===== src/rtl/fix_to_half_pkg.sv =====
// Shared types and constants for the fixed-point to binary16 converter.
// The state enum and result struct are also used by the adder's normalize stage.
package fix_to_half_pkg;

  typedef enum logic [1:0] {IDLE, SCAN, PACK, DONE} state_t;

  localparam int BIAS   = 15;
  localparam int INT_W  = 16;
  localparam int FRAC_W = 32;
  localparam int MAG_W  = 48;
  localparam int CNT_W  = 6;
  localparam int P_MIN  = 18;
  localparam int P_STOP = 17;

  typedef struct packed {
    logic [15:0] half;
    logic        uf;
    logic        ovf;
  } half_res_t;

endpackage


===== src/rtl/half_round_pack.sv =====
// Combinational binary16 packer: takes a left-justified magnitude plus its
// leading-one position and produces the half word with optional RNE rounding.
module half_round_pack
  import fix_to_half_pkg::*;
#(
  parameter bit ROUND_NEAREST = 1'b0
) (
  input  logic [MAG_W-1:0] mag,
  input  logic [CNT_W-1:0] cnt,
  input  logic             sign,
  input  logic             nz,
  output logic [15:0]      half,
  output logic             uf,
  output logic             ovf
);

  logic        normal;
  logic        guard;
  logic        sticky;
  logic        round_up;
  logic [4:0]  exp_raw;
  logic [9:0]  mant_raw;
  logic [14:0] em_rnd;

  always_comb begin
    // A leading one at position 17 is 2^-15: below the normal range, so it flushes.
    normal   = mag[MAG_W-1] && (cnt >= CNT_W'(P_MIN));
    exp_raw  = 5'(int'(cnt) + BIAS - FRAC_W);
    mant_raw = mag[MAG_W-2 -: 10];
    guard    = mag[MAG_W-12];
    sticky   = |mag[MAG_W-13:0];
    round_up = ROUND_NEAREST && guard && (sticky || mant_raw[0]);
    em_rnd   = {exp_raw, mant_raw} + 15'(round_up);

    half = {sign, 15'b0};
    uf   = 1'b0;
    ovf  = 1'b0;
    if (normal) begin
      if (em_rnd[14:10] == 5'd31) begin
        half = {sign, 5'd31, 10'd0};
        ovf  = 1'b1;
      end else begin
        half = {sign, em_rnd};
      end
    end else begin
      uf = nz;
    end
  end

endmodule


===== src/rtl/fix_to_half.sv =====
// Sign/integer/fraction to binary16 converter with a serial leading-one scan
// and valid/ready handshakes on both sides; feeds one operand of the fpa adder.
module fix_to_half
  import fix_to_half_pkg::*;
#(
  parameter bit ROUND_NEAREST = 1'b0
) (
  input  logic              clk,
  input  logic              rst,
  input  logic              in_valid,
  output logic              in_ready,
  input  logic              in_sign,
  input  logic [INT_W-1:0]  in_int,
  input  logic [FRAC_W-1:0] in_frac,
  output logic              out_valid,
  input  logic              out_ready,
  output logic [15:0]       out_half,
  output logic              out_uf,
  output logic              out_ovf
);

  state_t           state_q, state_d;
  logic [MAG_W-1:0] mag_q;
  logic [CNT_W-1:0] cnt_q;
  logic             sign_q;
  logic             nz_q;
  logic             vld_q;
  logic             scan_done;
  half_res_t        res_d, res_q;

  assign scan_done = mag_q[MAG_W-1] || (cnt_q == CNT_W'(P_STOP));

  half_round_pack #(.ROUND_NEAREST(ROUND_NEAREST)) u_pack (
    .mag  (mag_q),
    .cnt  (cnt_q),
    .sign (sign_q),
    .nz   (nz_q),
    .half (res_d.half),
    .uf   (res_d.uf),
    .ovf  (res_d.ovf)
  );

  always_ff @(posedge clk) begin
    if (rst) state_q <= IDLE;
    else     state_q <= state_d;
  end

  always_comb begin
    state_d = state_q;
    case (state_q)
      IDLE: if (in_valid)  state_d = SCAN;
      SCAN: if (scan_done) state_d = PACK;
      PACK:                state_d = DONE;
      DONE: if (out_ready) state_d = IDLE;
      default:             state_d = IDLE;
    endcase
  end

  always_ff @(posedge clk) begin
    if (rst) begin
      mag_q  <= '0;
      cnt_q  <= '0;
      sign_q <= 1'b0;
      nz_q   <= 1'b0;
      vld_q  <= 1'b0;
      res_q  <= '0;
    end else begin
      case (state_q)
        IDLE: if (in_valid) begin
          sign_q <= in_sign;
          mag_q  <= {in_int, in_frac};
          nz_q   <= |{in_int, in_frac};
          cnt_q  <= CNT_W'(MAG_W - 1);
        end
        // Shift until the leading one reaches the MSB; cnt then names its position.
        SCAN: if (!scan_done) begin
          mag_q <= mag_q << 1;
          cnt_q <= cnt_q - CNT_W'(1);
        end
        PACK: begin
          res_q <= res_d;
          vld_q <= 1'b1;
        end
        DONE: if (out_ready) vld_q <= 1'b0;
        default: ;
      endcase
    end
  end

  assign in_ready  = (state_q == IDLE);
  assign out_valid = vld_q;
  assign out_half  = res_q.half;
  assign out_uf    = res_q.uf;
  assign out_ovf   = res_q.ovf;

endmodule


===== config.mk =====
export PLATFORM = asap7
export DESIGN_NAME = fix_to_half
export DESIGN_NICKNAME = d
export VERILOG_FILES = /design/src/rtl/fix_to_half_pkg.sv /design/src/rtl/half_round_pack.sv /design/src/rtl/fix_to_half.sv
export SDC_FILE = /design/constraint.sdc
export NUM_CORES = 1
export LEC_CHECK = 0
export BUFFER_PORTS_ARGS = -buffer_cell BUFx4_ASAP7_75t_R
export CAP_MARGIN = 20
export CORE_MARGIN = 1
export CORE_UTILIZATION = 54
export CORNER = BC
export DETAILED_ROUTE_END_ITERATION = 16
export PLACE_DENSITY_LB_ADDON = 0.25
export SLEW_MARGIN = 15
export SYNTH_ARGS = -nofsm -noshare
export SYNTH_HDL_FRONTEND = slang
export SYNTH_SLANG_ARGS = --single-unit

===== constraint.sdc =====
# times in ps, capacitances in fF
create_clock -name clk -period 604 [get_ports clk]
set_clock_uncertainty 15 [all_clocks]
set_input_delay 120.8 -clock clk [delete_from_list [all_inputs] [get_ports clk]]
set_output_delay 120.8 -clock clk [all_outputs]
set_load 1 [all_outputs]

===== asap7_excerpts/config.mk =====
# Some lines of asap7/config.mk
# A value set with ?= is a default, which the design's own settings replace.
export DONT_USE_CELLS          = *x1p*_ASAP7* *xp*_ASAP7*
export DONT_USE_CELLS          += SDF* ICG*
export IO_PLACER_H             ?= M4
export IO_PLACER_V             ?= M5
export PLACE_DENSITY ?= 0.60
export MIN_ROUTING_LAYER       ?= M2
export MIN_CLK_ROUTING_LAYER   ?= M4
export MAX_ROUTING_LAYER       ?= M7

===== asap7_excerpts/tech.lef =====
# Some lines of asap7/lef/asap7_tech_1x_201209.lef
LAYER M1
  TYPE ROUTING ;
  DIRECTION VERTICAL ;
  PITCH 0.036 ;
  WIDTH 0.018 ;
END M1
LAYER M2
  TYPE ROUTING ;
  DIRECTION HORIZONTAL ;
  WIDTH 0.018 ;
  PITCH 0.045 0.036 ;
END M2
LAYER M3
  TYPE ROUTING ;
  DIRECTION VERTICAL ;
  PITCH 0.036 ;
  WIDTH 0.018 ;
END M3
LAYER M4
  TYPE ROUTING ;
  DIRECTION HORIZONTAL ;
  PITCH 0.048 ;
  WIDTH 0.024 ;
END M4
LAYER M5
  TYPE ROUTING ;
  DIRECTION VERTICAL ;
  PITCH 0.048 ;
  WIDTH 0.024 ;
END M5
LAYER M6
  TYPE ROUTING ;
  DIRECTION HORIZONTAL ;
  PITCH 0.064 ;
  WIDTH 0.032 ;
END M6
LAYER M7
  TYPE ROUTING ;
  DIRECTION VERTICAL ;
  PITCH 0.064 ;
  WIDTH 0.032 ;
  TYPE ROUTING ;
  DIRECTION VERTICAL ;
END M7
# Some lines of asap7/lef/asap7sc7p5t_28_R_1x_220121a.lef
SITE asap7sc7p5t
  CLASS CORE ;
  SIZE 0.054 BY 0.270 ;
END asap7sc7p5t

===== asap7_excerpts/setRC.tcl =====
# Some lines of asap7/setRC.tcl
# kohm/um and fF/um, for estimates until the routed wires are extracted.
set_layer_rc -layer M2 -resistance 4.62311E-02 -capacitance 1.84542E-01
set_layer_rc -layer M3 -resistance 3.63251E-02 -capacitance 1.53955E-01
set_layer_rc -layer M4 -resistance 2.03083E-02 -capacitance 1.89434E-01
set_layer_rc -layer M5 -resistance 1.93005E-02 -capacitance 1.71593E-01
set_layer_rc -layer M6 -resistance 1.18619E-02 -capacitance 1.76146E-01
set_layer_rc -layer M7 -resistance 1.25311E-02 -capacitance 1.47030E-01
set_wire_rc -signal -resistance 3.23151E-02 -capacitance 1.73323E-01
set_wire_rc -clock -resistance 5.13971E-02 -capacitance 1.44549E-01

===== asap7_excerpts/cells.lib =====
/* An excerpt, not the whole library; the values are those that the flow read. Cells: for some kinds
   of gate, the type with the most instances after synthesis of the first run. It also covers part
   of the worst setup path after synthesis of the first run. Delay tables are given for some arcs of
   that path, cut to the rows and columns near its slews and loads. All files have the units and
   conditions of the first. Everything else is left out. */
/* asap7/lib/NLDM/asap7sc7p5t_AO_RVT_FF_nldm_211120.lib.gz */
library (asap7sc7p5t_AO_RVT_FF_nldm_211120) {
  delay_model : table_lookup;
  capacitive_load_unit (1,ff);
  leakage_power_unit : "1pW";
  time_unit : "1ps";
  voltage_unit : "1V";
  nom_temperature : 0;
  nom_voltage : 0.77;
  operating_conditions (PVT_0P77V_0C) {
    process : 1;
    temperature : 0;
    voltage : 0.77;
  }
  cell (AO21x1_ASAP7_75t_R) {
    area : 0.08748;
    leakage_power () {
      value : 82.0151;
    }
    pin (Y) {
      direction : output;
      function : "(A1 * A2) + (B)";
    }
    pin (A1) {
      direction : input;
      capacitance : 0.620008;
      rise_capacitance : 0.620008;
      fall_capacitance : 0.611597;
    }
    pin (A2) {
      direction : input;
      capacitance : 0.634173;
      rise_capacitance : 0.634173;
      fall_capacitance : 0.634001;
    }
    pin (B) {
      direction : input;
      capacitance : 0.634463;
      rise_capacitance : 0.626818;
      fall_capacitance : 0.634463;
    }
  }
}
/* asap7/lib/NLDM/asap7sc7p5t_INVBUF_RVT_FF_nldm_220122.lib.gz */
library (asap7sc7p5t_INVBUF_RVT_FF_nldm_211120) {
  cell (INVx1_ASAP7_75t_R) {
    area : 0.04374;
    leakage_power () {
      value : 32.6162;
    }
    pin (Y) {
      direction : output;
      function : "!A";
    }
    pin (A) {
      direction : input;
      capacitance : 0.683716;
      rise_capacitance : 0.683678;
      fall_capacitance : 0.683716;
    }
  }
}
/* asap7/lib/NLDM/asap7sc7p5t_OA_RVT_FF_nldm_211120.lib.gz */
library (asap7sc7p5t_OA_RVT_FF_nldm_211120) {
  lu_table_template (delay_template_7x7_x1) {
    variable_1 : input_net_transition;
    variable_2 : total_output_net_capacitance;
  }
  cell (OA211x2_ASAP7_75t_R) {
    area : 0.11664;
    leakage_power () {
      value : 109.87;
    }
    pin (Y) {
      direction : output;
      function : "(A1 * B * C) + (A2 * B * C)";
      timing () {
        related_pin : "A2";
        timing_sense : positive_unate;
        timing_type : combinational;
        cell_fall (delay_template_7x7_x1) {
          index_1 ("5, 10, 20");
          index_2 ("1.44, 2.88");
          values ( \
            "22.2619, 25.0591", \
            "23.5575, 26.3436", \
            "26.6167, 29.4031" \
          );
        }
      }
    }
    pin (A1) {
      direction : input;
      capacitance : 0.541166;
      rise_capacitance : 0.536639;
      fall_capacitance : 0.541166;
    }
    pin (A2) {
      direction : input;
      capacitance : 0.570419;
      rise_capacitance : 0.570067;
      fall_capacitance : 0.570419;
    }
    pin (B) {
      direction : input;
      capacitance : 0.437017;
      rise_capacitance : 0.437017;
      fall_capacitance : 0.430291;
    }
    pin (C) {
      direction : input;
      capacitance : 0.447261;
      rise_capacitance : 0.447261;
      fall_capacitance : 0.439142;
    }
  }
}
/* asap7/lib/NLDM/asap7sc7p5t_SIMPLE_RVT_FF_nldm_211120.lib.gz */
library (asap7sc7p5t_SIMPLE_RVT_FF_nldm_250407) {
  lu_table_template (delay_template_7x7) {
    variable_1 : input_net_transition;
    variable_2 : total_output_net_capacitance;
  }
  cell (AND3x1_ASAP7_75t_R) {
    area : 0.08748;
    cell_leakage_power : 64.4823;
    leakage_power () {
      value : 64.4823;
    }
    pin (Y) {
      direction : output;
      function : "(A * B * C)";
    }
    pin (A) {
      direction : input;
      capacitance : 0.653322;
      rise_capacitance : 0.652422;
      fall_capacitance : 0.653322;
    }
    pin (B) {
      direction : input;
      capacitance : 0.612447;
      rise_capacitance : 0.612447;
      fall_capacitance : 0.601276;
    }
    pin (C) {
      direction : input;
      capacitance : 0.645417;
      rise_capacitance : 0.645417;
      fall_capacitance : 0.633478;
    }
  }
  cell (OR4x1_ASAP7_75t_R) {
    area : 0.10206;
    pin (Y) {
      direction : output;
      function : "(A) + (B) + (C) + (D)";
      timing () {
        related_pin : "D";
        timing_sense : positive_unate;
        timing_type : combinational;
        cell_fall (delay_template_7x7) {
          index_1 ("5, 10, 20");
          index_2 ("0.72, 1.44");
          values ( \
            "25.4774, 28.3551", \
            "26.2724, 29.148", \
            "27.7786, 30.6621" \
          );
        }
      }
    }
    pin (A) {
      direction : input;
      capacitance : 0.65693;
      rise_capacitance : 0.65693;
      fall_capacitance : 0.65538;
    }
    pin (B) {
      direction : input;
      capacitance : 0.613645;
      rise_capacitance : 0.602144;
      fall_capacitance : 0.613645;
    }
    pin (C) {
      direction : input;
      capacitance : 0.612334;
      rise_capacitance : 0.599666;
      fall_capacitance : 0.612334;
    }
    pin (D) {
      direction : input;
      capacitance : 0.630443;
      rise_capacitance : 0.61667;
      fall_capacitance : 0.630443;
    }
  }
  cell (OR5x1_ASAP7_75t_R) {
    area : 0.11664;
    pin (Y) {
      direction : output;
      function : "(A) + (B) + (C) + (D) + (E)";
      timing () {
        related_pin : "E";
        timing_sense : positive_unate;
        timing_type : combinational;
        cell_fall (delay_template_7x7) {
          index_1 ("5, 10");
          index_2 ("0.72, 1.44");
          values ( \
            "31.5083, 34.6834", \
            "32.3439, 35.5111" \
          );
        }
      }
    }
    pin (A) {
      direction : input;
      capacitance : 0.56734;
      rise_capacitance : 0.56734;
      fall_capacitance : 0.565436;
    }
    pin (B) {
      direction : input;
      capacitance : 0.522478;
      rise_capacitance : 0.511084;
      fall_capacitance : 0.522478;
    }
    pin (C) {
      direction : input;
      capacitance : 0.520474;
      rise_capacitance : 0.508527;
      fall_capacitance : 0.520474;
    }
    pin (D) {
      direction : input;
      capacitance : 0.52088;
      rise_capacitance : 0.508005;
      fall_capacitance : 0.52088;
    }
    pin (E) {
      direction : input;
      capacitance : 0.561649;
      rise_capacitance : 0.547954;
      fall_capacitance : 0.561649;
    }
  }
}
/* asap7/lib/NLDM/asap7sc7p5t_SEQ_RVT_FF_nldm_220123.lib */
library (asap7sc7p5t_SEQ_RVT_FF_nldm_220123) {
  cell (DFFHQNx1_ASAP7_75t_R) {
    area : 0.2916;
    leakage_power () {
      value : 150.698;
    }
    pin (QN) {
      direction : output;
      function : "IQN";
    }
    pin (CLK) {
      direction : input;
      capacitance : 0.52201;
      rise_capacitance : 0.517449;
      fall_capacitance : 0.52201;
    }
    pin (D) {
      direction : input;
      capacitance : 0.62135;
      rise_capacitance : 0.62135;
      fall_capacitance : 0.619256;
    }
    ff (IQN,IQNN) {
      clocked_on : "CLK";
      next_state : "!D";
    }
  }
}

## Use of the excerpt's cells after synthesis of the first run

Cells by type:

| cell type | count | area (um2) |
|---|---|---|
| DFFHQNx1 | 77 | 22.453 |
| INVx1 | 74 | 3.237 |
| AO21x1 | 59 | 5.161 |
| AND3x1 | 55 | 4.811 |
| OA211x2 | 50 | 5.832 |
| OR4x1 | 9 | 0.919 |
| OR5x1 | 7 | 0.816 |
| types not in the excerpt (23) | 190 | 20.558 |
| total | 521 | 63.788 |

## Worst setup path after synthesis of the first run, arc by arc

Ideal clock, no wire load.

- Path kind: input-to-reg
- Arrival at the input port: 120.8 ps

Arc by arc:

| cell type | arc | transitions | input transition (ps) | fanout | load (fF) | arc delay (ps) |
|---|---|---|---|---|---|---|
| OR4x1 | D to Y | fall to fall | 0.0 | 1 | 0.56 | 24.0 |
| OR5x1 | E to Y | fall to fall | 9.1 | 1 | 0.63 | 31.8 |
| OR4x1 | D to Y | fall to fall | 10.8 | 1 | 0.57 | 25.8 |
| OA211x2 | A2 to Y | fall to fall | 9.1 | 1 | 0.62 | 21.7 |

- Data arrival time: 224.2 ps
- Required time: 578.9 ps
- Setup slack: 354.7 ps

==> impl_summary.log, run 1 <==
INFO  metric run_status = finished, final reports clean
INFO  metric clock-root-buffer = BUFx4_ASAP7_75t_R
INFO  metric setup-tns-final = 0 ps
INFO  metric synthFlopType = DFFHQNx1_ASAP7_75t_R
INFO  metric cp_data_arrival_time = 253 ps
INFO  metric clk_pin_slew_worst_paths = 19 ps
INFO  metric cellLeakagePower = 40.9 nW
INFO  metric timing.final.crit_period = 389 ps
INFO  metric worst_r2r_startpoint = state_q[0]
INFO  metric drt_iter0_drc = 307
INFO  metric cts_setup_buffers = 0
INFO  metric post_synth_instance_area = 63.8 sq um
INFO  metric cp-start-kind = register
INFO  metric number_of_storage_elements_in_the_synthesis_netlist = 77
INFO  metric cts-buffers-inserted = 9
INFO  metric post-dp-hpwl = 827 um
INFO  metric wire_per_inst = 2.11 um
INFO  metric netlist-cell-type-count = 30
INFO  metric layout.cells.most_common_list = 81 x BUFx4_ASAP7_75t_R, 77 x DFFHQNx1_ASAP7_75t_R, 74 x INVx1_ASAP7_75t_R
INFO  metric area_growth = 11.0%
INFO  metric layout-drive-gt1-share = 29.8%
INFO  metric first_pass_grt_wire_length = 2.21 mm
INFO  metric route.m3.wl = 639 um
INFO  metric timing_worst_setup_path_type = reg -> out
INFO  metric layout_worst_path_cycle_share = 64.4%
INFO  metric timing.hold.worst_path_depth = 2
INFO  metric critical_path_buf_inv_count = 1
INFO  metric synth.avg_cell_area = 0.122 sq um
INFO  metric path_delay_family = flip-flops
INFO  metric max_slew_margin = 43.3%
INFO  metric final_common_cell = BUFx4_ASAP7_75t_R
INFO  metric maximum_clock_insertion_buffer_count = 2
INFO  metric cpMaxStageDelayCell = DFFHQNx1_ASAP7_75t_R
INFO  metric drtPass1Iterations = 5
INFO  metric rr_endpoint = mag_q[26]
INFO  metric vdd.ir_drop.worst = 0.00350 V
INFO  metric nNetsFinal = 606
INFO  metric grt_usage = 9.97%
INFO  metric diodes = 0
INFO  metric post_synth_inst_count = 521
INFO  metric design.portCount = 73
INFO  metric rows = 39
INFO  metric report.final.hold_viol_count = 0
INFO  metric synth_fp_nets = 574
INFO  metric globalplace.congestion = 0.525
INFO  metric fill_cells = 618
INFO  metric port-buffer-count = 72
INFO  metric hold-path-endpoint = out_half[5]
INFO  metric chipWidth = 12.9 um
INFO  metric routed-wl-m4 = 211 um
INFO  metric tightest_slew = 181 ps
INFO  metric yosysSeqAreaShare = 35.2%
INFO  metric insertion_delay = 48 ps
INFO  metric route.detailed.vias_per_inst = 7.98
INFO  metric slew_violations = 0
INFO  metric grt_overflow = 0
INFO  metric drcViolationCount = 0
INFO  metric longest_individual_stage_delay_on_the_worst_path = 87 ps
INFO  metric initial_core_util = 56.1%
INFO  metric cts_tree = built
INFO  metric grt_pass1_vias = 4807
INFO  metric hold_path.class = reg -> reg
INFO  metric largest_driver_fanout_on_the_critical_path = 49
INFO  metric synth-async-reset-ratio = 0%
INFO  metric wl_m2 = 434 um
INFO  metric number_of_failing_setup_endpoints_in_the_final_timing_report = 0
INFO  metric critPathCaptureType = primary output
INFO  metric power-per-cell-area = 8080 nW/um^2
INFO  metric sequential_cell_area = 22.5 sq um
INFO  metric max_cap_viol_count = 0
INFO  metric dr_total_vias = 5067
INFO  metric timing.reg2reg.setup_slack = 223 ps
INFO  metric fmax = 2570 MHz
INFO  metric rsz_0062_raised_after_global_routing = false
INFO  metric wirelength = 1.34 mm
INFO  metric area_occupied_by_multi_input_gates = 33.3 sq um
INFO  metric core_region = 114 sq um
INFO  metric timing.hold.worst.start = mag_q[42]
INFO  metric worst-r2r-cell-count = 5
INFO  metric synth_warnings = 1
INFO  metric ant_nets = 0
INFO  metric cts_resized = 0
INFO  metric cp_cell_sequence = AND2x2 > BUFx4
INFO  metric cts.sinks = 77
INFO  metric area_of_the_die = 166 sq um
INFO  metric grt_max_degree = 56
INFO  metric holdBufCountCts = 0
INFO  metric critPathRequiredTime = 468 ps
INFO  metric post-layout-total-power = 0.000572 W
INFO  metric die_height = 12.9 um
INFO  metric cts_htree_levels = 3
-- cells by family after synthesis --
family | count (synthesis) | share of synthesized area [%]
flops | 77 | 35.2
buf+inv | 133 | 12.6
simple gates | 119 | 17.1
compound gates | 190 | 34.6
xor+xnor | 2 | 0.503
-- synth_stat cells (5+ instances only) --
cell / n / area share (%)
DFFHQNx1_ASAP7_75t_R: 77 / 35
INVx1_ASAP7_75t_R: 74 / 5.1
AO21x1_ASAP7_75t_R: 59 / 8.1
AND3x1_ASAP7_75t_R: 55 / 7.5
OA211x2_ASAP7_75t_R: 50 / 9.1
AO221x1_ASAP7_75t_R: 49 / 11
BUFx2_ASAP7_75t_R: 43 / 4.9
OR3x1_ASAP7_75t_R: 20 / 2.7
AOI21x1_ASAP7_75t_R: 13 / 2.4
NAND2x1_ASAP7_75t_R: 9 / 1.2
OR4x1_ASAP7_75t_R: 9 / 1.4
AND2x2_ASAP7_75t_R: 8 / 1.1
OA21x2_ASAP7_75t_R: 7 / 1.1
OR5x1_ASAP7_75t_R: 7 / 1.3
BUFx3_ASAP7_75t_R: 6 / 0.82
BUFx4f_ASAP7_75t_R: 5 / 0.91
-- tightest hold or removal path, stage by stage, from the launching register on --
cell and delay (ps):
DFFHQNx1_ASAP7_75t_R 38, OR3x1_ASAP7_75t_R 13, AOI21x1_ASAP7_75t_R 7
-- worst max path at each step --
stage,start,depth (start not counted),slack [ps],end
2_1_floorplan,in_frac[11],4,355,nz_q
3_3_place_gp,state_q[0],5,236,mag_q[28]
3_5_place_dp,state_q[0],5,234,mag_q[29]
4_1_cts,state_q[0],2,217,in_ready
5_1_grt,state_q[0],2,205,in_ready
6_report,state_q[0],2,215,in_ready
-- report_power, final --
group	switching, W	leakage, nW	internal, W	total (W)
registers	0.0000167	12.5	0.000236	0.000252
clock network	0.0000727	1.22	0.0000521	0.000125
logic	0.0000972	27.2	0.0000977	0.000195
-- layout make-up --
class	instances	area share [%]
clock buffer	10	1.63
clock inverter	5	0.597
inverter	76	4.73
multi-input combinational	311	47.0
sequential	77	31.7
tap	78	3.21
timing repair buffer	78	11.1
-- per-layer routing --
| layer | up-vias | GRT usage [%] | part of all wire, % |
|---|---|---|---|
| M1 | 1977 | - | - |
| M2 | 2506 | 22.2 | 32 |
| M3 | 521 | 20.2 | 48 |
| M4 | 63 | 3.21 | 16 |
| M5 | 0 | 2.92 | 4.1 |
| M6 | 0 | 0 | 0 |
| M7 | - | 0 | 0 |
-- flip-flops by register name (all words and copies together), names as in the netlist --
signal     cells
cnt_q          6
mag_q         48
nz_q           1
out_half      16
out_ovf        1
out_uf         1
out_valid      1
sign_q         1
state_q        2
-- per-stage QoR --
stage | hold WS (ps) | instance area, sq um | utilization [%] | cells | worst slack [ps]
finish | 28.5 | 70.8 | 62.3 | 635 | 215
global route | 29.9 | 70.8 | 62.3 | 635 | 205
CTS | 28.2 | 70.8 | 62.3 | 635 | 217
detailed placement | 30.1 | 69.3 | 60.9 | 620 | 234
global placement | 29.4 | 69.3 | 60.9 | 620 | 236
floorplan | 28.7 | 63.8 | - | 521 | 355
No activity file was read; power rests on OpenSTA's default activity.
==> inputs of run 2 (changes only) <==
ABC_AREA = 1   (was unset)
CORE_UTILIZATION = 53   (was 54)
clock period = 330 ps   (was 604 ps; I/O delays follow)
==> run 2 against run 1 <==
  * Area after synthesis up 13%
  * Worst hold slack got worse by 7.2 ps
  * Highest routed layer unchanged
  * First-iteration DRC count fell by 69%
  * Via count shrank 3.3%
  * Setup slack worse by 130 ps
  * Die area up 12%
  * Sequential power is 79% higher
  * Critical endpoint is now mag_q[43]
  * Core utilization shrank 0.22 points
  * Critical path type is now reg -> reg
  * Register-to-register slack worse by 140 ps
  * Synthesized cell count is 17% higher
==> impl_summary.log, run 2 <==
INFO  metric run_status = finished, final reports clean
INFO  metric layout_worst_path_cycle_share = 75.1%
INFO  metric post-dp-hpwl = 840 um (+1.6%)
INFO  metric drtPass1Iterations = 3 (-2)
INFO  metric cts_tree = built
INFO  metric drt_iter0_drc = 95 (-69%)
INFO  metric critPathCaptureType = register
INFO  metric netlist-cell-type-count = 17 (-43%)
INFO  metric initial_core_util = 54.5% (-1.6 points)
INFO  metric number_of_failing_setup_endpoints_in_the_final_timing_report = 0 (unchanged)
INFO  metric layout-drive-gt1-share = 16.8% (-13 points)
INFO  metric worst_r2r_startpoint = cnt_q[0]
INFO  metric route.detailed.vias_per_inst = 6.58 (-18%)
INFO  metric worst_setup_path_startpoint = cnt_q[0]
INFO  metric cts_resized = 0 (unchanged)
INFO  metric finish.instance_area = 81.7 sq um (+15%)
INFO  metric fmax = 4030 MHz
INFO  metric largest_register_ff_count = 48 (unchanged)
INFO  metric max_cap_viol_count = 0 (unchanged)
INFO  metric maximum_clock_insertion_buffer_count = 2 (unchanged)
INFO  metric sequential_cell_area = 22.5 sq um (unchanged)
INFO  metric final_common_cell = NOR2x1_ASAP7_75t_R
INFO  metric nNetsFinal = 709 (+17%)
INFO  metric critPathRequiredTime = 350 ps (-118 ps)
INFO  metric vdd.ir_drop.worst = 0.00355 V (+1.4%)
INFO  metric grt_pass1_vias = 4759 (-1.0%)
INFO  metric timing.hold.worst.start = out_half[15]
INFO  metric synth_top_cells_by_area = DFFHQNx1_ASAP7_75t_R 31%, NAND3x1_ASAP7_75t_R 14%, AOI21x1_ASAP7_75t_R 12%, NOR2x1_ASAP7_75t_R 11%, NAND2x1_ASAP7_75t_R 9.4%
INFO  metric area_growth = 13.9%
INFO  metric cp_data_arrival_time = 268 ps (+15 ps)
INFO  metric grt_max_degree = 98 (+75%)
INFO  metric die_height = 13.6 um (+6.0%)
INFO  metric grt_overflow = 0 (unchanged)
INFO  metric first_pass_grt_wire_length = 2.06 mm (-6.7%)
INFO  metric slew_violations = 0 (unchanged)
INFO  metric power-per-cell-area = 13700 nW/um^2 (+69%)
INFO  metric timing_worst_setup_path_type = reg -> reg
INFO  metric number_of_storage_elements_in_the_synthesis_netlist = 77 (unchanged)
INFO  metric globalplace.congestion = 0.522 (-0.42%)
INFO  metric clk_pin_slew_worst_paths = 18 ps (about the same)
INFO  metric wire_per_inst = 1.63 um (-23%)
INFO  metric post_synth_inst_count = 607 (+17%)
INFO  metric cts_setup_buffers = 0 (unchanged)
INFO  metric fill_cells = 751 (+22%)
INFO  metric setup-tns-final = 0 ps (unchanged)
INFO  metric yosysSeqAreaShare = 31.3% (-3.9 points)
INFO  metric wirelength = 1.21 mm (-9.6%)
INFO  metric synth-async-reset-ratio = 0% (unchanged)
INFO  metric diodes = 0 (unchanged)
INFO  metric clock-root-buffer = BUFx4_ASAP7_75t_R
INFO  metric synth_top_cells_by_count = 92 x NOR2x1_ASAP7_75t_R, 89 x INVx1_ASAP7_75t_R, 77 x DFFHQNx1_ASAP7_75t_R, 77 x NAND2x1_ASAP7_75t_R, 71 x AOI21x1_ASAP7_75t_R
INFO  metric grt_usage = 8.52% (-1.5 points)
INFO  metric synth_fp_nets = 660 (+15%)
INFO  metric core_region = 132 sq um (+16%)
INFO  metric synth_warnings = 1 (unchanged)
INFO  metric max_slew_margin = 59.5% (+16 points)
INFO  metric rows = 42 (+7.7%)
INFO  metric dr_total_vias = 4900 (-3.3%)
INFO  metric cellLeakagePower = 47.8 nW (+17%)
INFO  metric area_of_the_die = 186 sq um (+12%)
INFO  metric port-buffer-count = 72 (unchanged)
INFO  metric cp-start-kind = register
INFO  metric largest_driver_fanout_on_the_critical_path = 29 (-41%)
INFO  metric cts.sinks = 77 (unchanged)
INFO  metric chipWidth = 13.6 um (+6.0%)
INFO  metric ant_nets = 0 (unchanged)
INFO  metric max_flop_register = mag_q
INFO  metric synth.avg_cell_area = 0.118 sq um (-3.4%)
INFO  metric timing.reg2reg.setup_slack = 82 ps (-141 ps)
INFO  metric tightest_slew = 129 ps (-51.9 ps)
INFO  metric design.portCount = 73 (unchanged)
INFO  metric layout.cells.most_common_list = 92 x NOR2x1_ASAP7_75t_R, 89 x INVx1_ASAP7_75t_R, 81 x BUFx4_ASAP7_75t_R
INFO  metric hold_path.class = reg -> reg
INFO  metric placed_area = 79.5 sq um (+15%)
INFO  metric insertion_delay = 47 ps (about the same)
INFO  metric timing.final.crit_period = 248 ps
INFO  metric area_occupied_by_multi_input_gates = 42.2 sq um (+27%)
INFO  metric cts_htree_levels = 3 (unchanged)
INFO  metric synthFlopType = DFFHQNx1_ASAP7_75t_R
INFO  metric yosysMostFrequentCell = NOR2x1_ASAP7_75t_R
INFO  metric synth_top_cell_by_area = DFFHQNx1_ASAP7_75t_R
INFO  metric post_synth_instance_area = 71.8 sq um (+13%)
INFO  metric holdBufCountCts = 0 (unchanged)
INFO  metric cts-buffers-inserted = 9 (unchanged)
INFO  metric report.final.hold_viol_count = 0 (unchanged)
INFO  metric rsz_0062_raised_after_global_routing = false
INFO  metric netlist.area_leader.share = 31.3% (-3.9 points)
INFO  metric drcViolationCount = 0 (unchanged)
==> run 2: critical path: stages, from the launching register on <==
cell	delay (ps)
DFFHQNx1_ASAP7_75t_R	60
NOR2x1_ASAP7_75t_R	19
NAND2x1_ASAP7_75t_R	13
OAI21x1_ASAP7_75t_R	15
NAND2x2_ASAP7_75t_R	40
BUFx6f_ASAP7_75t_R	34
NAND2x1_ASAP7_75t_R	12
AOI21x1_ASAP7_75t_R	10
==> run 2: final cells by class <==
type                       count  area share (%)
sequential                    77            27.5
inverter                      90            4.84
tap                           84            3.00
clock inverter                 1          0.0892
timing repair buffer          80            10.4
clock buffer                  15            2.55
multi-input combinational    398            51.7
==> run 2: power by group <==
part           switching, W  total (W)  internal (W)  leakage [nW]
Combinational      0.000235   0.000381      0.000146          33.5
Sequential        0.0000340   0.000450      0.000416          12.5
Clock              0.000125   0.000287      0.000162          1.82
Total              0.000394    0.00112      0.000724          47.8
==> run 2: routing by layer <==
metal / part of all wire (%) / vias to the layer above / GRT usage (%) / wire [um]
M1: - / 2011 / - / -
M2: 39 / 2624 / 19.5 / 476
M3: 49 / 215 / 16.7 / 588
M4: 8.3 / 50 / 2.43 / 101
M5: 3.7 / 0 / 3.04 / 45
M6: 0 / 0 / 0 / 0
M7: 0 / - / 0 / 0
==> run 2: kinds of logic after synthesis <==
logic type | Yosys count | synth area share (%)
AO/OA/AOI/OAI | 150 | 21.6
XOR/XNOR | 3 | 0.670
buffers and inverters | 132 | 9.89
flip-flops | 77 | 31.3
AND/OR/NAND/NOR | 245 | 36.5
==> run 2: worst paths after layout <==
path	to	depth (start not counted)
max	mag_q[43]	7
min	out_half[15]	1
max reg2reg	mag_q[43]	7
min reg2reg	out_half[15]	1
==> run 2: metrics by stage <==
stage	power (W)	setup WS (ps)	util [%]	hold WS [ps]	std cells
floorplan	0.000785	121	-	20.1	607
global placement	0.000839	76.7	60.2	21.0	728
detailed placement	0.000844	74.8	60.4	21.2	729
CTS	0.00112	88.1	62.1	21.4	745
global route	0.00115	79.1	62.1	22.0	745
finish	0.00112	82.0	62.1	21.3	745
==> inputs of run 3 (changes only) <==
clock period = 224 ps   (was 330 ps; I/O delays follow)
==> run 3 against run 2 <==
  * Core utilization is 0.68 points higher
  * Critical path depth stayed put
  * Die area stayed put
  * Critical path type unchanged
  * Critical endpoint is now mag_q[21]
  * Highest routed layer unchanged
==> impl_summary.log, run 3 (synthesis gave the netlist of run 2 again) <==
INFO  metric run_status = finished, final reports clean
INFO  metric drcViolationCount = 0 (unchanged)
INFO  metric critPathCaptureType = register
INFO  metric wire_per_inst = 1.64 um (+0.69%)
INFO  metric setup-tns-final = 0 ps (unchanged)
INFO  metric core_region = 132 sq um (unchanged)
INFO  metric layout_worst_path_cycle_share = 97.7% (+23 points)
INFO  metric ant_nets = 0 (unchanged)
INFO  metric port-buffer-count = 72 (unchanged)
INFO  metric chipWidth = 13.6 um (unchanged)
INFO  metric clk_pin_slew_worst_paths = 17 ps (about the same)
INFO  metric fill_cells = 709 (-5.6%)
INFO  metric maximum_clock_insertion_buffer_count = 2 (unchanged)
INFO  metric power-per-cell-area = 19500 nW/um^2 (+42%)
INFO  metric report.final.hold_viol_count = 0 (unchanged)
INFO  metric finish.instance_area = 82.6 sq um (+1.1%)
INFO  metric timing_worst_setup_path_type = reg -> reg
INFO  metric area_of_the_die = 186 sq um (unchanged)
INFO  metric rsz_0062_raised_after_global_routing = false
INFO  metric power.share.sequential = 41.1% (+0.8 points)
INFO  metric sequential_cell_area = 22.5 sq um (unchanged)
INFO  metric clock-root-buffer = BUFx4_ASAP7_75t_R
INFO  metric cts_htree_levels = 3 (unchanged)
INFO  metric area_occupied_by_multi_input_gates = 42.2 sq um (unchanged)
INFO  metric design.portCount = 73 (unchanged)
INFO  metric drt_iter0_drc = 144 (+52%)
INFO  metric instances_no_fill = 757 (+1.6%)
INFO  metric cellInternalPower = 0.00102 W (+41%)
INFO  metric dp.cells = 741 (+1.6%)
INFO  metric number_of_failing_setup_endpoints_in_the_final_timing_report = 0 (unchanged)
INFO  metric post-dp-hpwl = 905 um (+7.7%)
INFO  metric fmax = 4570 MHz (+13%)
INFO  metric timing.final.crit_period = 219 ps (-29.2 ps)
INFO  metric grt_overflow = 0 (unchanged)
INFO  metric cp_cell_sequence = INVx2 > NAND2x2 > BUFx24 > NOR2x1 > AO21x1 > NAND2x1 > AOI21x1
INFO  metric globalplace.congestion = 0.528 (+1.1%)
INFO  metric diodes = 0 (unchanged)
INFO  metric cts_setup_buffers = 0 (unchanged)
INFO  metric layout.cells.most_common_list = 92 x NOR2x1_ASAP7_75t_R, 88 x INVx1_ASAP7_75t_R, 81 x BUFx4_ASAP7_75t_R
INFO  metric largest_register_ff_count = 48 (unchanged)
INFO  metric hold_path.class = in -> reg
INFO  metric nNetsFinal = 721 (+1.7%)
INFO  metric max_flop_register = mag_q
INFO  metric cpMaxStageDelayCell = DFFHQNx1_ASAP7_75t_R
INFO  metric grt_pass1_vias = 4819 (+1.3%)
INFO  metric pwr-share-clk = 22.8% (-2.9 points)
INFO  metric timing.final.ws_setup = 5.18 ps (-76.8 ps)
INFO  metric max_cap_viol_count = 0 (unchanged)
INFO  metric rows = 42 (unchanged)
INFO  metric dpl_worst_slack = 11.4 ps (-63.4 ps)
INFO  metric cts.sinks = 77 (unchanged)
INFO  metric insertion_delay = 48 ps (about the same)
INFO  metric final_common_cell = NOR2x1_ASAP7_75t_R
INFO  metric cts_tree = built
INFO  metric slew_violations = 0 (unchanged)
INFO  metric layout-drive-gt1-share = 18.4% (+1.6 points)
INFO  metric tightest_slew = 142 ps (+12.6 ps)
INFO  metric drtPass1Iterations = 3 (unchanged)
INFO  metric placed_area = 80.8 sq um (+1.6%)
INFO  metric grt_usage = 8.86% (+0.34 points)
INFO  metric vdd.ir_drop.worst = 0.00628 V (+77%)
INFO  metric cp_data_arrival_time = 242 ps (-26 ps)
INFO  metric grt_max_degree = 98 (unchanged)
INFO  metric cts-buffers-inserted = 9 (unchanged)
INFO  metric area_growth = 15.1%
INFO  metric first_pass_grt_wire_length = 2.12 mm (+3.2%)
INFO  metric holdBufCountCts = 0 (unchanged)
INFO  metric comb_power_share = 36.1% (+2.0 points)
INFO  metric wirelength = 1.24 mm (+2.3%)
INFO  metric switching_power = 0.000589 W (+50%)
INFO  metric route.detailed.vias_per_inst = 6.41 (-2.5%)
INFO  metric post-layout-total-power = 0.00161 W (+44%)
INFO  metric cp-start-kind = register
INFO  metric longest_individual_stage_delay_on_the_worst_path = 47 ps (-13 ps)
INFO  metric path_delay_family = flip-flops
INFO  metric critical_path_buf_inv_count = 2 (+1)
INFO  metric dr_total_vias = 4855 (-0.92%)
INFO  metric critPathRequiredTime = 248 ps (-103 ps)
INFO  metric die_height = 13.6 um (unchanged)
INFO  metric cellLeakagePower = 49.0 nW (+2.4%)
INFO  metric largest_driver_fanout_on_the_critical_path = 97 (+230%)
INFO  metric max_slew_margin = 55.6% (-3.9 points)
INFO  metric power.share.switching = 36.6% (+1.4 points)
INFO  metric initial_core_util = 54.5% (unchanged)
-- run 3: power groups by stage --
stage / registers, W / clock network, W / logic (W)
floorplan: 0.000673 / 0 / 0.000483
global placement: 0.000680 / 0 / 0.000574
detailed placement: 0.000681 / 0 / 0.000580
CTS: 0.000662 / 0.000370 / 0.000582
global route: 0.000665 / 0.000387 / 0.000607
finish: 0.000661 / 0.000367 / 0.000580
-- run 3: worst reg2reg max path, stage by stage, from the launching register on --
cell	delay [ps]
DFFHQNx1_ASAP7_75t_R	47
INVx2_ASAP7_75t_R	16
NAND2x2_ASAP7_75t_R	12
BUFx24_ASAP7_75t_R	24
NOR2x1_ASAP7_75t_R	63
AO21x1_ASAP7_75t_R	16
NAND2x1_ASAP7_75t_R	8
AOI21x1_ASAP7_75t_R	10
-- run 3: final timing paths --
path / end / from / cells past startpoint / slack (ps)
min reg2reg: out_half[15] / out_half[15] / 1 / 22
max reg2reg: mag_q[21] / state_q[0] / 7 / 5
max: mag_q[21] / state_q[0] / 7 / 5
min: mag_q[0] / in_frac[0] / 3 / 5
-- run 3: layout make-up --
type	instances	area share (%)
repair buffers	92	11.8
inverters	90	4.80
well taps	84	2.97
clock inverters	2	0.212
flip-flops and latches	77	27.2
clock buffers	14	1.94
multi-input cells	398	51.1
-- run 3: what timing repair did --
action | 4_1_cts | 5_1_grt
hold endpoints to repair | 0 | 0
setup endpoints to repair | 0 | 13
resized for setup | 0 | 1
-- run 3: stage by stage --
stage / hold slack (ps) / util (%)
CTS: 3.51 / 62.7
global placement: 20.9 / 61.4
finish: 5.31 / 62.7
floorplan: 20.1 / -
global route: 2.98 / 62.7
detailed placement: 21.7 / 61.4
-- run 3: per-layer routing --
| metal | vias to the layer above | part of all wire, % | wire length (um) | GRT usage [%] |
|---|---|---|---|---|
| M1 | 2035 | - | - | - |
| M2 | 2579 | 40 | 495 | 20.2 |
| M3 | 194 | 48 | 596 | 17.3 |
| M4 | 47 | 7.8 | 97 | 2.51 |
| M5 | 0 | 4.0 | 50 | 3.18 |
| M6 | 0 | 0 | 0 | 0 |
| M7 | - | 0 | 0 | 0 |
